<file path="src/rtl/memfir.sv">
// Decimating FIR filter with RAM-based sample history and coefficient store.
// One multiply-accumulate per clock; the result is rounded and saturated to 24 bits.
module memfir #(
  parameter int TAPS       = 64,
  parameter int DECIMATION = 2,
  parameter int ACC_WIDTH  = 50
) (
  input  logic               clock,
  input  logic               reset_n,
  input  logic               in_strobe,
  input  logic signed [23:0] in_data,
  input  logic               coef_wr,
  input  logic [7:0]         coef_addr,
  input  logic signed [17:0] coef_data,
  output logic               out_strobe,
  output logic signed [23:0] out_data,
  output logic               busy,
  output logic               overrun
);

  localparam int AW = (TAPS > 1) ? $clog2(TAPS) : 1;
  localparam logic [AW-1:0] LAST = AW'(TAPS - 1);
  localparam logic [3:0] PHASE_LAST = 4'(DECIMATION - 1);

  typedef enum logic [2:0] {CLEAR, IDLE, WRITE, MAC, DRAIN, OUT} state_t;

  state_t state;
  logic [AW-1:0] cnt;
  logic [AW-1:0] wr_ptr;
  logic [AW-1:0] rd_ptr;
  logic [3:0] phase;
  logic drain_cnt;
  logic signed [23:0] sample;

  logic [23:0] x_mem [TAPS];
  logic [17:0] c_mem [TAPS];

  logic x_we;
  logic c_we;
  logic [AW-1:0] x_waddr;
  logic [AW-1:0] c_waddr;
  logic [23:0] x_wdata;
  logic [17:0] c_wdata;

  logic signed [23:0] x_rd;
  logic signed [17:0] c_rd;
  logic signed [41:0] prod;
  logic rd_valid;
  logic prod_valid;
  logic signed [ACC_WIDTH-1:0] acc;
  logic signed [ACC_WIDTH-1:0] rounded;
  logic signed [ACC_WIDTH-1:0] shifted;
  logic [23:0] sat;

  // CLEAR owns both write ports; otherwise samples land in WRITE and coefficients only in IDLE.
  always_comb begin
    x_we    = 1'b0;
    c_we    = 1'b0;
    x_waddr = wr_ptr;
    c_waddr = coef_addr[AW-1:0];
    x_wdata = sample;
    c_wdata = coef_data;
    case (state)
      CLEAR: begin
        x_we    = 1'b1;
        c_we    = 1'b1;
        x_waddr = cnt;
        c_waddr = cnt;
        x_wdata = '0;
        c_wdata = '0;
      end
      IDLE:    c_we = coef_wr && ({1'b0, coef_addr} < 9'(TAPS));
      WRITE:   x_we = 1'b1;
      default: ;
    endcase
  end

  always_ff @(posedge clock) begin
    if (x_we) x_mem[x_waddr] <= x_wdata;
    if (c_we) c_mem[c_waddr] <= c_wdata;
    x_rd <= x_mem[rd_ptr];
    c_rd <= c_mem[cnt];
    prod <= 42'(x_rd) * 42'(c_rd);
  end

  always_ff @(posedge clock or negedge reset_n) begin
    if (!reset_n) begin
      rd_valid   <= 1'b0;
      prod_valid <= 1'b0;
      acc        <= '0;
    end else begin
      rd_valid   <= (state == MAC);
      prod_valid <= rd_valid;
      if (state == WRITE) acc <= '0;
      else if (prod_valid) acc <= acc + ACC_WIDTH'(prod);
    end
  end

  // Round half up, drop 17 fraction bits, clamp if the upper bits are not pure sign.
  always_comb begin
    rounded = acc + ACC_WIDTH'(65536);
    shifted = rounded >>> 17;
    if (&shifted[ACC_WIDTH-1:23] || ~|shifted[ACC_WIDTH-1:23]) sat = shifted[23:0];
    else sat = shifted[ACC_WIDTH-1] ? 24'h800000 : 24'h7FFFFF;
  end

  always_ff @(posedge clock or negedge reset_n) begin
    if (!reset_n) begin
      state      <= CLEAR;
      cnt        <= '0;
      wr_ptr     <= '0;
      rd_ptr     <= '0;
      phase      <= '0;
      drain_cnt  <= 1'b0;
      sample     <= '0;
      out_strobe <= 1'b0;
      out_data   <= '0;
      busy       <= 1'b1;
      overrun    <= 1'b0;
    end else begin
      out_strobe <= 1'b0;
      if (in_strobe && state != IDLE) overrun <= 1'b1;
      case (state)
        CLEAR: begin
          if (cnt == LAST) begin
            cnt   <= '0;
            state <= IDLE;
            busy  <= 1'b0;
          end else begin
            cnt <= cnt + AW'(1);
          end
        end
        IDLE: begin
          if (in_strobe) begin
            sample <= in_data;
            state  <= WRITE;
            busy   <= 1'b1;
          end
        end
        WRITE: begin
          wr_ptr <= (wr_ptr == LAST) ? '0 : wr_ptr + AW'(1);
          rd_ptr <= wr_ptr;
          cnt    <= '0;
          if (phase == PHASE_LAST) begin
            phase <= '0;
            state <= MAC;
          end else begin
            phase <= phase + 4'd1;
            state <= IDLE;
            busy  <= 1'b0;
          end
        end
        MAC: begin
          rd_ptr <= (rd_ptr == '0) ? LAST : rd_ptr - AW'(1);
          if (cnt == LAST) begin
            cnt       <= '0;
            drain_cnt <= 1'b0;
            state     <= DRAIN;
          end else begin
            cnt <= cnt + AW'(1);
          end
        end
        DRAIN: begin
          drain_cnt <= 1'b1;
          if (drain_cnt) state <= OUT;
        end
        OUT: begin
          out_strobe <= 1'b1;
          out_data   <= sat;
          state      <= IDLE;
          busy       <= 1'b0;
        end
        default: state <= CLEAR;
      endcase
    end
  end

endmodule

</file>
<file path="config.mk">
export PLATFORM = asap7
export DESIGN_NAME = memfir
export DESIGN_NICKNAME = d
export VERILOG_FILES = /design/src/rtl/memfir.sv
export SDC_FILE = /design/constraint.sdc
export NUM_CORES = 2
export LEC_CHECK = 0
export BUFFER_PORTS_ARGS = -buffer_cell BUFx2_ASAP7_75t_R
export CORE_ASPECT_RATIO = 1.4
export CORE_MARGIN = 1.5
export CORE_UTILIZATION = 40
export CORNER = BC
export DETAILED_ROUTE_END_ITERATION = 16
export GPL_TIMING_DRIVEN = 0
export SETUP_SLACK_MARGIN = 5.0
export SLEW_MARGIN = 30
export SYNTH_ARGS = -nofsm -noshare
export SYNTH_HDL_FRONTEND = slang
export SYNTH_SLANG_ARGS = --single-unit
</file>
<file path="constraint.sdc">
# times in ps, capacitances in fF
create_clock -name clock -period 640 [get_ports clock]
set_input_delay 128 -clock clock [delete_from_list [all_inputs] [get_ports clock]]
set_output_delay 128 -clock clock [all_outputs]
set_load 1 [all_outputs]
</file>
<file path="asap7_excerpts/config.mk">
# Excerpt of asap7/config.mk
# The design's config.mk overrides what is set with ?=.
export DONT_USE_CELLS          = *x1p*_ASAP7* *xp*_ASAP7*
export DONT_USE_CELLS          += SDF* ICG*
export IO_PLACER_H             ?= M4
export IO_PLACER_V             ?= M5
export PLACE_DENSITY ?= 0.60
export MIN_ROUTING_LAYER       ?= M2
export MIN_CLK_ROUTING_LAYER   ?= M4
export MAX_ROUTING_LAYER       ?= M7
</file>
<file path="asap7_excerpts/tech.lef">
# Excerpt of asap7/lef/asap7_tech_1x_201209.lef
LAYER M2
  TYPE ROUTING ;
  DIRECTION HORIZONTAL ;
  WIDTH 0.018 ;
  PITCH 0.045 0.036 ;
END M2
LAYER M3
  TYPE ROUTING ;
  DIRECTION VERTICAL ;
  PITCH 0.036 ;
  WIDTH 0.018 ;
END M3
LAYER M4
  TYPE ROUTING ;
  DIRECTION HORIZONTAL ;
  PITCH 0.048 ;
  WIDTH 0.024 ;
END M4
LAYER M5
  TYPE ROUTING ;
  DIRECTION VERTICAL ;
  PITCH 0.048 ;
  WIDTH 0.024 ;
END M5
LAYER M6
  TYPE ROUTING ;
  DIRECTION HORIZONTAL ;
  PITCH 0.064 ;
  WIDTH 0.032 ;
END M6
LAYER M7
  TYPE ROUTING ;
  DIRECTION VERTICAL ;
  PITCH 0.064 ;
  WIDTH 0.032 ;
  TYPE ROUTING ;
  DIRECTION VERTICAL ;
END M7
# Excerpt of asap7/lef/asap7sc7p5t_28_R_1x_220121a.lef
SITE asap7sc7p5t
  CLASS CORE ;
  SIZE 0.054 BY 0.270 ;
END asap7sc7p5t
</file>
<file path="asap7_excerpts/setRC.tcl">
# Excerpt of asap7/setRC.tcl
# Resistance in kohm and capacitance in fF, per um of wire. Final timing uses extracted values instead.
set_layer_rc -layer M2 -resistance 4.62311E-02 -capacitance 1.84542E-01
set_layer_rc -layer M3 -resistance 3.63251E-02 -capacitance 1.53955E-01
set_layer_rc -layer M4 -resistance 2.03083E-02 -capacitance 1.89434E-01
set_layer_rc -layer M5 -resistance 1.93005E-02 -capacitance 1.71593E-01
set_layer_rc -layer M6 -resistance 1.18619E-02 -capacitance 1.76146E-01
set_layer_rc -layer M7 -resistance 1.25311E-02 -capacitance 1.47030E-01
set_wire_rc -signal -resistance 3.23151E-02 -capacitance 1.73323E-01
set_wire_rc -clock -resistance 5.13971E-02 -capacitance 1.44549E-01
</file>
<file path="asap7_excerpts/cells.lib">
/* Parts of the Liberty data used for synthesis and timing (excerpt, values as in the source).
   Cells: for some kinds of gate, the type with the most instances after synthesis. Some cells of
   the worst setup path after layout are included. Some of that path's arcs have their delay table,
   in full. All files have the units and conditions of the first. Other cells, attributes and tables
   are omitted. */
/* asap7/lib/NLDM/asap7sc7p5t_AO_RVT_FF_nldm_211120.lib.gz */
library (asap7sc7p5t_AO_RVT_FF_nldm_211120) {
  delay_model : table_lookup;
  capacitive_load_unit (1,ff);
  leakage_power_unit : "1pW";
  time_unit : "1ps";
  voltage_unit : "1V";
  nom_temperature : 0;
  nom_voltage : 0.77;
  operating_conditions (PVT_0P77V_0C) {
    process : 1;
    temperature : 0;
    voltage : 0.77;
  }
  cell (AO21x1_ASAP7_75t_R) {
    area : 0.08748;
    leakage_power () {
      value : 82.0151;
    }
    pin (Y) {
      direction : output;
      function : "(A1 * A2) + (B)";
    }
    pin (A1) {
      direction : input;
      capacitance : 0.620008;
      rise_capacitance : 0.620008;
      fall_capacitance : 0.611597;
    }
    pin (A2) {
      direction : input;
      capacitance : 0.634173;
      rise_capacitance : 0.634173;
      fall_capacitance : 0.634001;
    }
    pin (B) {
      direction : input;
      capacitance : 0.634463;
      rise_capacitance : 0.626818;
      fall_capacitance : 0.634463;
    }
  }
}
/* asap7/lib/NLDM/asap7sc7p5t_INVBUF_RVT_FF_nldm_220122.lib.gz */
library (asap7sc7p5t_INVBUF_RVT_FF_nldm_211120) {
  lu_table_template (delay_template_7x7_x1) {
    variable_1 : input_net_transition;
    variable_2 : total_output_net_capacitance;
  }
  cell (BUFx2_ASAP7_75t_R) {
    area : 0.0729;
    leakage_power () {
      value : 86.9786;
    }
    pin (Y) {
      direction : output;
      function : "A";
    }
    pin (A) {
      direction : input;
      capacitance : 0.577042;
      rise_capacitance : 0.577042;
      fall_capacitance : 0.576706;
    }
  }
  cell (BUFx3_ASAP7_75t_R) {
    area : 0.08748;
    pin (Y) {
      direction : output;
      function : "A";
      timing () {
        related_pin : "A";
        timing_sense : positive_unate;
        timing_type : combinational;
        cell_fall (delay_template_7x7_x1) {
          index_1 ("5, 10, 20, 40, 80, 160, 320");
          index_2 ("1.44, 2.88, 5.76, 11.52, 23.04, 46.08, 92.16");
          values ( \
            "12.1753, 13.7857, 16.5021, 21.2998, 30.376, 48.2728, 83.9723", \
            "13.7892, 15.4008, 18.1104, 22.91, 31.9999, 49.9048, 85.5989", \
            "16.8735, 18.4813, 21.196, 26.0084, 35.091, 52.977, 88.6855", \
            "21.4569, 23.1935, 26.0286, 30.9357, 40.0614, 57.9568, 93.6266", \
            "27.9178, 29.7985, 32.795, 37.8172, 47.0131, 64.9496, 100.498", \
            "36.7644, 38.8452, 42.1467, 47.4446, 56.6964, 74.5096, 110.114", \
            "49.6091, 51.953, 55.6697, 61.3955, 71.0156, 88.8578, 124.479" \
          );
        }
      }
    }
    pin (A) {
      direction : input;
      capacitance : 0.693513;
      rise_capacitance : 0.693366;
      fall_capacitance : 0.693513;
    }
  }
  cell (INVx1_ASAP7_75t_R) {
    area : 0.04374;
    pin (Y) {
      direction : output;
      function : "!A";
      timing () {
        related_pin : "A";
        timing_sense : negative_unate;
        timing_type : combinational;
        cell_fall (delay_template_7x7_x1) {
          index_1 ("5, 10, 20, 40, 80, 160, 320");
          index_2 ("0.72, 1.44, 2.88, 5.76, 11.52, 23.04, 46.08");
          values ( \
            "4.69356, 6.37879, 9.72935, 16.3992, 29.7051, 56.2699, 109.458", \
            "5.91043, 7.93671, 11.3697, 17.9746, 31.2557, 57.8164, 110.967", \
            "7.4414, 10.1602, 14.3589, 21.2492, 34.4354, 61.0358, 114.182", \
            "9.35102, 13.0167, 18.6943, 27.2499, 40.9069, 67.4718, 120.526", \
            "11.6061, 16.525, 24.021, 35.6269, 53.035, 80.1167, 133.667", \
            "14.0438, 20.6049, 30.6629, 45.8437, 69.4384, 104.651, 159.314", \
            "15.9662, 24.7547, 38.2493, 58.9832, 90.5531, 137.12, 207.424" \
          );
        }
      }
    }
    pin (A) {
      direction : input;
      capacitance : 0.683716;
      rise_capacitance : 0.683678;
      fall_capacitance : 0.683716;
    }
  }
}
/* asap7/lib/NLDM/asap7sc7p5t_OA_RVT_FF_nldm_211120.lib.gz */
library (asap7sc7p5t_OA_RVT_FF_nldm_211120) {
  lu_table_template (delay_template_7x7_x1) {
    variable_1 : input_net_transition;
    variable_2 : total_output_net_capacitance;
  }
  cell (OA211x2_ASAP7_75t_R) {
    area : 0.11664;
    pin (Y) {
      direction : output;
      function : "(A1 * B * C) + (A2 * B * C)";
      timing () {
        related_pin : "A1";
        timing_sense : positive_unate;
        timing_type : combinational;
        cell_fall (delay_template_7x7_x1) {
          index_1 ("5, 10, 20, 40, 80, 160, 320");
          index_2 ("1.44, 2.88, 5.76, 11.52, 23.04, 46.08, 92.16");
          values ( \
            "22.3442, 25.1284, 29.6738, 37.3822, 51.3795, 78.402, 132.084", \
            "23.382, 26.1797, 30.7215, 38.4405, 52.4282, 79.4527, 133.122", \
            "25.5373, 28.3181, 32.8476, 40.5566, 54.5544, 81.5686, 135.231", \
            "29.6306, 32.4652, 37.0322, 44.7566, 58.7274, 85.7134, 139.375", \
            "35.9326, 38.8888, 43.6299, 51.5342, 65.6721, 92.6947, 146.304", \
            "45.5305, 48.688, 53.6975, 61.8847, 76.2066, 103.418, 157.27", \
            "60.4809, 63.9684, 69.401, 77.8479, 92.7163, 119.754, 173.453" \
          );
        }
      }
    }
    pin (A1) {
      direction : input;
      capacitance : 0.541166;
      rise_capacitance : 0.536639;
      fall_capacitance : 0.541166;
    }
    pin (A2) {
      direction : input;
      capacitance : 0.570419;
      rise_capacitance : 0.570067;
      fall_capacitance : 0.570419;
    }
    pin (B) {
      direction : input;
      capacitance : 0.437017;
      rise_capacitance : 0.437017;
      fall_capacitance : 0.430291;
    }
    pin (C) {
      direction : input;
      capacitance : 0.447261;
      rise_capacitance : 0.447261;
      fall_capacitance : 0.439142;
    }
  }
}
/* asap7/lib/NLDM/asap7sc7p5t_SIMPLE_RVT_FF_nldm_211120.lib.gz */
library (asap7sc7p5t_SIMPLE_RVT_FF_nldm_250407) {
  cell (AND2x2_ASAP7_75t_R) {
    area : 0.08748;
    cell_leakage_power : 91.3895;
    leakage_power () {
      value : 91.3895;
    }
    pin (Y) {
      direction : output;
      function : "(A * B)";
    }
    pin (A) {
      direction : input;
      capacitance : 0.565527;
      rise_capacitance : 0.565527;
      fall_capacitance : 0.554236;
    }
    pin (B) {
      direction : input;
      capacitance : 0.577011;
      rise_capacitance : 0.576139;
      fall_capacitance : 0.577011;
    }
  }
  cell (NOR2x1_ASAP7_75t_R) {
    area : 0.08748;
    cell_leakage_power : 45.8729;
    leakage_power () {
      value : 45.8729;
    }
    pin (Y) {
      direction : output;
      function : "(!A * !B)";
    }
    pin (A) {
      direction : input;
      capacitance : 1.08944;
      rise_capacitance : 1.05275;
      fall_capacitance : 1.08944;
    }
    pin (B) {
      direction : input;
      capacitance : 1.10419;
      rise_capacitance : 1.10419;
      fall_capacitance : 1.10223;
    }
  }
}
/* asap7/lib/NLDM/asap7sc7p5t_SEQ_RVT_FF_nldm_220123.lib */
library (asap7sc7p5t_SEQ_RVT_FF_nldm_220123) {
  cell (DFFHQNx1_ASAP7_75t_R) {
    area : 0.2916;
    leakage_power () {
      value : 150.698;
    }
    pin (QN) {
      direction : output;
      function : "IQN";
    }
    pin (CLK) {
      direction : input;
      capacitance : 0.52201;
      rise_capacitance : 0.517449;
      fall_capacitance : 0.52201;
    }
    pin (D) {
      direction : input;
      capacitance : 0.62135;
      rise_capacitance : 0.62135;
      fall_capacitance : 0.619256;
    }
    ff (IQN,IQNN) {
      clocked_on : "CLK";
      next_state : "!D";
    }
  }
}
</file>
## The excerpt's cells in the synthesized netlist

Cells by type:

| cell | number | area of all instances (um^2) |
|---|---|---|
| AO21x1 | 4384 | 383.512 |
| NOR2x1 | 3205 | 280.373 |
| DFFHQNx1 | 2772 | 808.315 |
| BUFx2 | 1560 | 113.724 |
| AND2x2 | 1185 | 103.664 |
| INVx1 | 905 | 39.585 |
| OA211x2 | 681 | 79.432 |
| BUFx3 | 10 | 0.875 |
| types not in the excerpt (35) | 2789 | 368.218 |
| all cells | 17491 | 2177.698 |

## Worst setup path after layout, arc by arc

With extracted wires. A load is pins plus wire; the timer also models wire resistance, so a delay can differ from the table's value at that load.

| start of the path | value |
|---|---|
| path kind | reg2reg |
| clock arrival at the launching flip-flop | 117.6 ps |

Arcs:

| cell | timing arc | edge in and out | wire delay to the input (ps) | input slew (ps) | fanout | load (fF) | cell delay (ps) | arrival at the output (ps) |
|---|---|---|---|---|---|---|---|---|
| DFFHQNx2 | CLK->QN | rise->fall | 0.0 | 17.5 | 1 | 6.76 | 54.5 | 172.1 |
| BUFx6f | A->Y | fall->fall | 4.1 | 35.8 | 4 | 9.29 | 22.7 | 198.9 |
| BUFx12f | A->Y | fall->fall | 0.7 | 13.5 | 6 | 8.68 | 15.4 | 215.0 |
| BUFx3 | A->Y | fall->fall | 0.3 | 8.7 | 5 | 6.12 | 17.4 | 232.8 |
| BUFx3 | A->Y | fall->fall | 0.6 | 14.4 | 1 | 1.25 | 14.9 | 248.3 |
| NOR2x1 | B->Y | fall->rise | 0.1 | 5.7 | 1 | 2.43 | 10.6 | 259.1 |
| FAx1 | B->CON | rise->fall | 0.3 | 21.7 | 1 | 1.14 | 18.6 | 278.0 |
| FAx1 | CON->SN | fall->rise | 0.0 | 22.8 | 1 | 0.93 | 14.3 | 292.3 |
| INVx1 | A->Y | rise->fall | 0.1 | 29.3 | 1 | 2.13 | 13.7 | 306.2 |
| FAx1 | A->CON | fall->rise | 0.1 | 17.6 | 2 | 2.78 | 27.9 | 334.2 |
| FAx1 | CON->SN | rise->fall | 0.0 | 46.5 | 2 | 2.14 | 21.7 | 355.9 |
| OR3x1 | A->Y | fall->fall | 0.4 | 46.5 | 1 | 0.80 | 27.9 | 384.2 |
| (+5 left out) | -- | -- | -- | -- | -- | -- | -- | -- |
| BUFx3 | A->Y | fall->fall | 0.1 | 20.4 | 2 | 2.19 | 17.7 | 539.6 |
| MAJx2 | B->Y | fall->fall | 0.2 | 7.5 | 1 | 1.36 | 21.1 | 561.0 |
| MAJx2 | B->Y | fall->fall | 0.1 | 9.1 | 2 | 1.93 | 22.5 | 583.6 |
| OA211x2 | A2->Y | fall->fall | 0.3 | 11.1 | 3 | 3.28 | 27.0 | 610.9 |
| OA21x2 | A1->Y | fall->fall | 1.0 | 16.6 | 4 | 5.16 | 24.5 | 636.4 |
| OA211x2 | A1->Y | fall->fall | 1.8 | 19.4 | 1 | 1.34 | 25.2 | 663.4 |
| OR3x2 | B->Y | fall->fall | 0.2 | 10.9 | 3 | 3.38 | 28.6 | 692.2 |
| OA21x2 | A1->Y | fall->fall | 0.8 | 16.0 | 2 | 1.70 | 19.8 | 712.7 |
| OA21x2 | A2->Y | fall->fall | 0.1 | 8.9 | 2 | 1.87 | 18.6 | 731.5 |
| OA21x2 | A1->Y | fall->fall | 0.2 | 9.3 | 3 | 3.51 | 21.1 | 752.8 |
| OR3x1 | A->Y | fall->fall | 0.5 | 13.7 | 1 | 0.76 | 20.4 | 773.7 |
| AND3x1 | B->Y | fall->fall | 0.1 | 8.7 | 1 | 0.69 | 11.9 | 785.7 |

| at the end point | value |
|---|---|
| arrival time | 785.8 ps |
| required time | 749.8 ps |
| path slack | -36.0 ps |

==> flow_summary_export.csv <==
group,metric,value,unit
detailed_routing,detail_route.vias_per_cell,8.78,
synth,synth_xor_area_frac,0.0222,
die,core_area,5420,um2
cells_and_area,synthToLayoutAreaGrowth,7.05,%
synth,synth_adder_area_share,0.0430,
synth,synth-compound-area-share,0.239,
clock_tree,max-clock-path-buffers,4,
detailed_routing,wirelength,85200,um
die,die_h,90.3,um
global_route,grt_overflow_total,0,
critical_path,start_kind,"flip-flop",
cells_and_area,layout_common_cells,"4,382 x AO21x1, 3,186 x NOR2x1, 2,757 x DFFHQNx1",
detailed_routing,first_pass_iters,8,
synth,synth_area,2180,um2
synth,synthCells,17491,
sta,fmax,1480,MHz
detailed_routing,drtAntennaViolNets,0,
detailed_routing,wire_per_inst,4.46,um
cells_and_area,final_nets,18466,
sta,worst_slew_pin_slew,188,ps
die,die_w,65.4,um
die,fp-row-count,322,
status,violations,"negative setup slack",
die,dieArea,5900,um2
synth,synthDistinctLibCells,43,
die,ios,81,
run,maxCapViolations,0,
sta,finalHoldViolations,0,
critical_path,r2r_start,"c_rd[5]",
cells_and_area,diodes,0,
sta,skew,15.6,ps
clock_tree,clk_latency,124,ps
sta,setup_slack,-36.0,ps
hold_path,hold_class,"in -> reg",
sta,drv_slew,0,
critical_path,endpoint_kind,"flip-flop",
placement,dp_cells,18669,
clock_tree,cts_htree_levels,4,
synth,ys_warn_count,1,
synth,syn_area_per_cell,0.125,um2
detailed_routing,drtIter0Drc,4274,
detailed_routing,num_vias,167870,
global_route,grt_pass1_wl,110000,um
critical_path,crit_end,"prod[39]",
critical_path,cp_max_fo,6,
placement,gp_congestion,0.753,
clock_tree,clk_pin_slew_worst_paths,17,ps
synth,yosysTopAreaCellShare,0.371,
global_route,grt_use_total,0.165,
global_route,grt_pass1_vias,141229,
critical_path,critPathArrivalTime,786,ps
critical_path,critPathKind,"reg -> reg",
synth,yosys.area_share.simple,0.231,
cells_and_area,fillCellCount,27411,
synth,ys_async_sr_fraction,0.0445,
sta,rsz0062_at_grt,"yes",
detailed_routing,drc,0,
critical_path,r2r_setup_slack,-36,ps
status,status,"finished with violations",
clock_tree,cts_tree,"built",
placement,hpwl,64200,um
die,start_util,0.402,
sta,min_period,676,ps
synth,yosys-top-cells-area,"DFFHQNx1 37%, AO21x1 18%, NOR2x1 13%",
synth,seq_area_frac_synth,0.394,
synth,synth_comb_area_leader,"compound AO/OA/AOI/OAI gates",
placement,port_buffers,80,
clock_tree,root_buffer,"BUFx24",
cells_and_area,seq_area,857,um2
cells_and_area,final_common_cell,"AO21x1",
cells_and_area,drive_above_1_share,0.285,
synth,ys_seq_elements,2901,
critical_path,crit_start,"c_rd[5]",
critical_path,reg2reg_to,"prod[39]",
cells_and_area,multiInputGateArea,1170,um2
critical_path,crit_required,750,ps
clock_tree,clock_sinks,2901,
sta,slew_headroom,0.413,
synth,synth-main-ff-cell,"DFFHQNx1",
synth,yosysTopAreaCell,"DFFHQNx1",
cells_and_area,layoutNonFillerInstCount,19118,
global_route,grt_max_degree,48,
critical_path,rr_worst_depth,25,
clock_tree,cts_made_buffers,155,
sta,finalSetupViolCount,13,
sta,post-route-period-util,1.06,
## metrics by stage
| stage | setup TNS (ps) | util | setup slack, ps | hold slack, ps | area, um2 |
|---|---|---|---|---|---|
| 2_1_floorplan | 0 | - | 1.83 | 30.8 | 2190 |
| 3_3_place_gp | -1382 | 0.410 | -96.1 | 31.6 | 2220 |
| 3_5_place_dp | -1470 | 0.410 | -102 | 31.9 | 2220 |
| 4_1_cts | -137 | 0.430 | -23.3 | 2.91 | 2330 |
| 5_1_grt | -572 | 0.430 | -52.7 | 20.7 | 2330 |
| 6_report | -255 | 0.430 | -36.0 | 30.0 | 2330 |
## kinds of logic (layout without fill, tap and decap cells)
group	count (synthesis)	in the layout
and+or+nand+nor	5729	5729
buffers and inverters	2483	3014
AOI/OAI and AO/OA	5577	5577
DFF	2901	2901
adders and majority gates	498	498
xor gates and xnor gates	302	302
other	1	129
## how the worst min path moves through the flow
stage / from / end / cells past startpoint
after floorplan: rd_valid / prod_valid / 1
after global placement: rd_valid / prod_valid / 1
after detailed placement: rd_valid / prod_valid / 1
after CTS: in_data[11] / sample[11] / 2
after global routing: in_data[9] / sample[9] / 2
final: in_data[6] / sample[6] / 2
## sequential cells by signal, indices dropped and copies added (netlist names), 3 cells and up
signal / flops
state: 3
wr_ptr: 6
phase: 4
prod: 42
c_rd: 18
cnt: 6
acc: 50
out_data: 24
x_rd: 24
x_mem: 1536
c_mem: 1152
rd_ptr: 6
sample: 24
## area by class of cell
class / instances / share of cell area
multi-input cells: 12106 / 0.500
flip-flops and latches: 2901 / 0.368
plain buffers: 1574 / 0.0519
clock buffers: 228 / 0.0355
inverters: 907 / 0.0171
well taps: 968 / 0.0121
repair buffers: 250 / 0.00927
clock inverters: 55 / 0.00350
tie cells: 129 / 0.00242
## per-layer routing
layer	global-route usage	wire length (um)
M5	0.0847	7170
M3	0.370	44200
M4	0.0529	9140
M7	0.00842	522
M2	0.288	24000
M6	0.00242	184
## cell usage after synthesis (all sizes together), types with 30 or more instances
cell,count
DFFHQN,2772
NAND2,264
INV,907
OR2,449
DFFASRHQN,129
AND3,215
XOR2,145
OR3,358
MAJ,110
AOI21,30
AO21,4384
NOR2,3205
OA21,283
FA,388
OA211,681
AND2,1185
BUF,1576
OAI21,140
XNOR2,157
## critical path: stages, from the launching register on
cell and delay, ps:
DFFHQNx2 54, BUFx6f 23, BUFx12f 15, BUFx3 17
BUFx3 15, NOR2x1 11, FAx1 33, INVx1 14
FAx1 50, OR3x1 28, INVx1 13, FAx1 49
XOR2x2 32, FAx1 44, BUFx3 18, MAJx2 21
MAJx2 23, OA211x2 27, OA21x2 25, OA211x2 25
OR3x2 29, OA21x2 20, OA21x2 19, OA21x2 21
OR3x1 20, AND3x1 12
## repair_timing
action / in CTS / in global routing
gates resized for setup: 148 / 10
setup buffers: 128 / 39
hold endpoints to repair: 38 / 0
endpoints found under the setup margin: 22 / 17
pin swaps: 103 / 35
hold buffers: 1 / 0
Power is left out: the tool's default activity adds up to more than one toggle a clock period on the data nets, which glitch-free logic cannot reach.
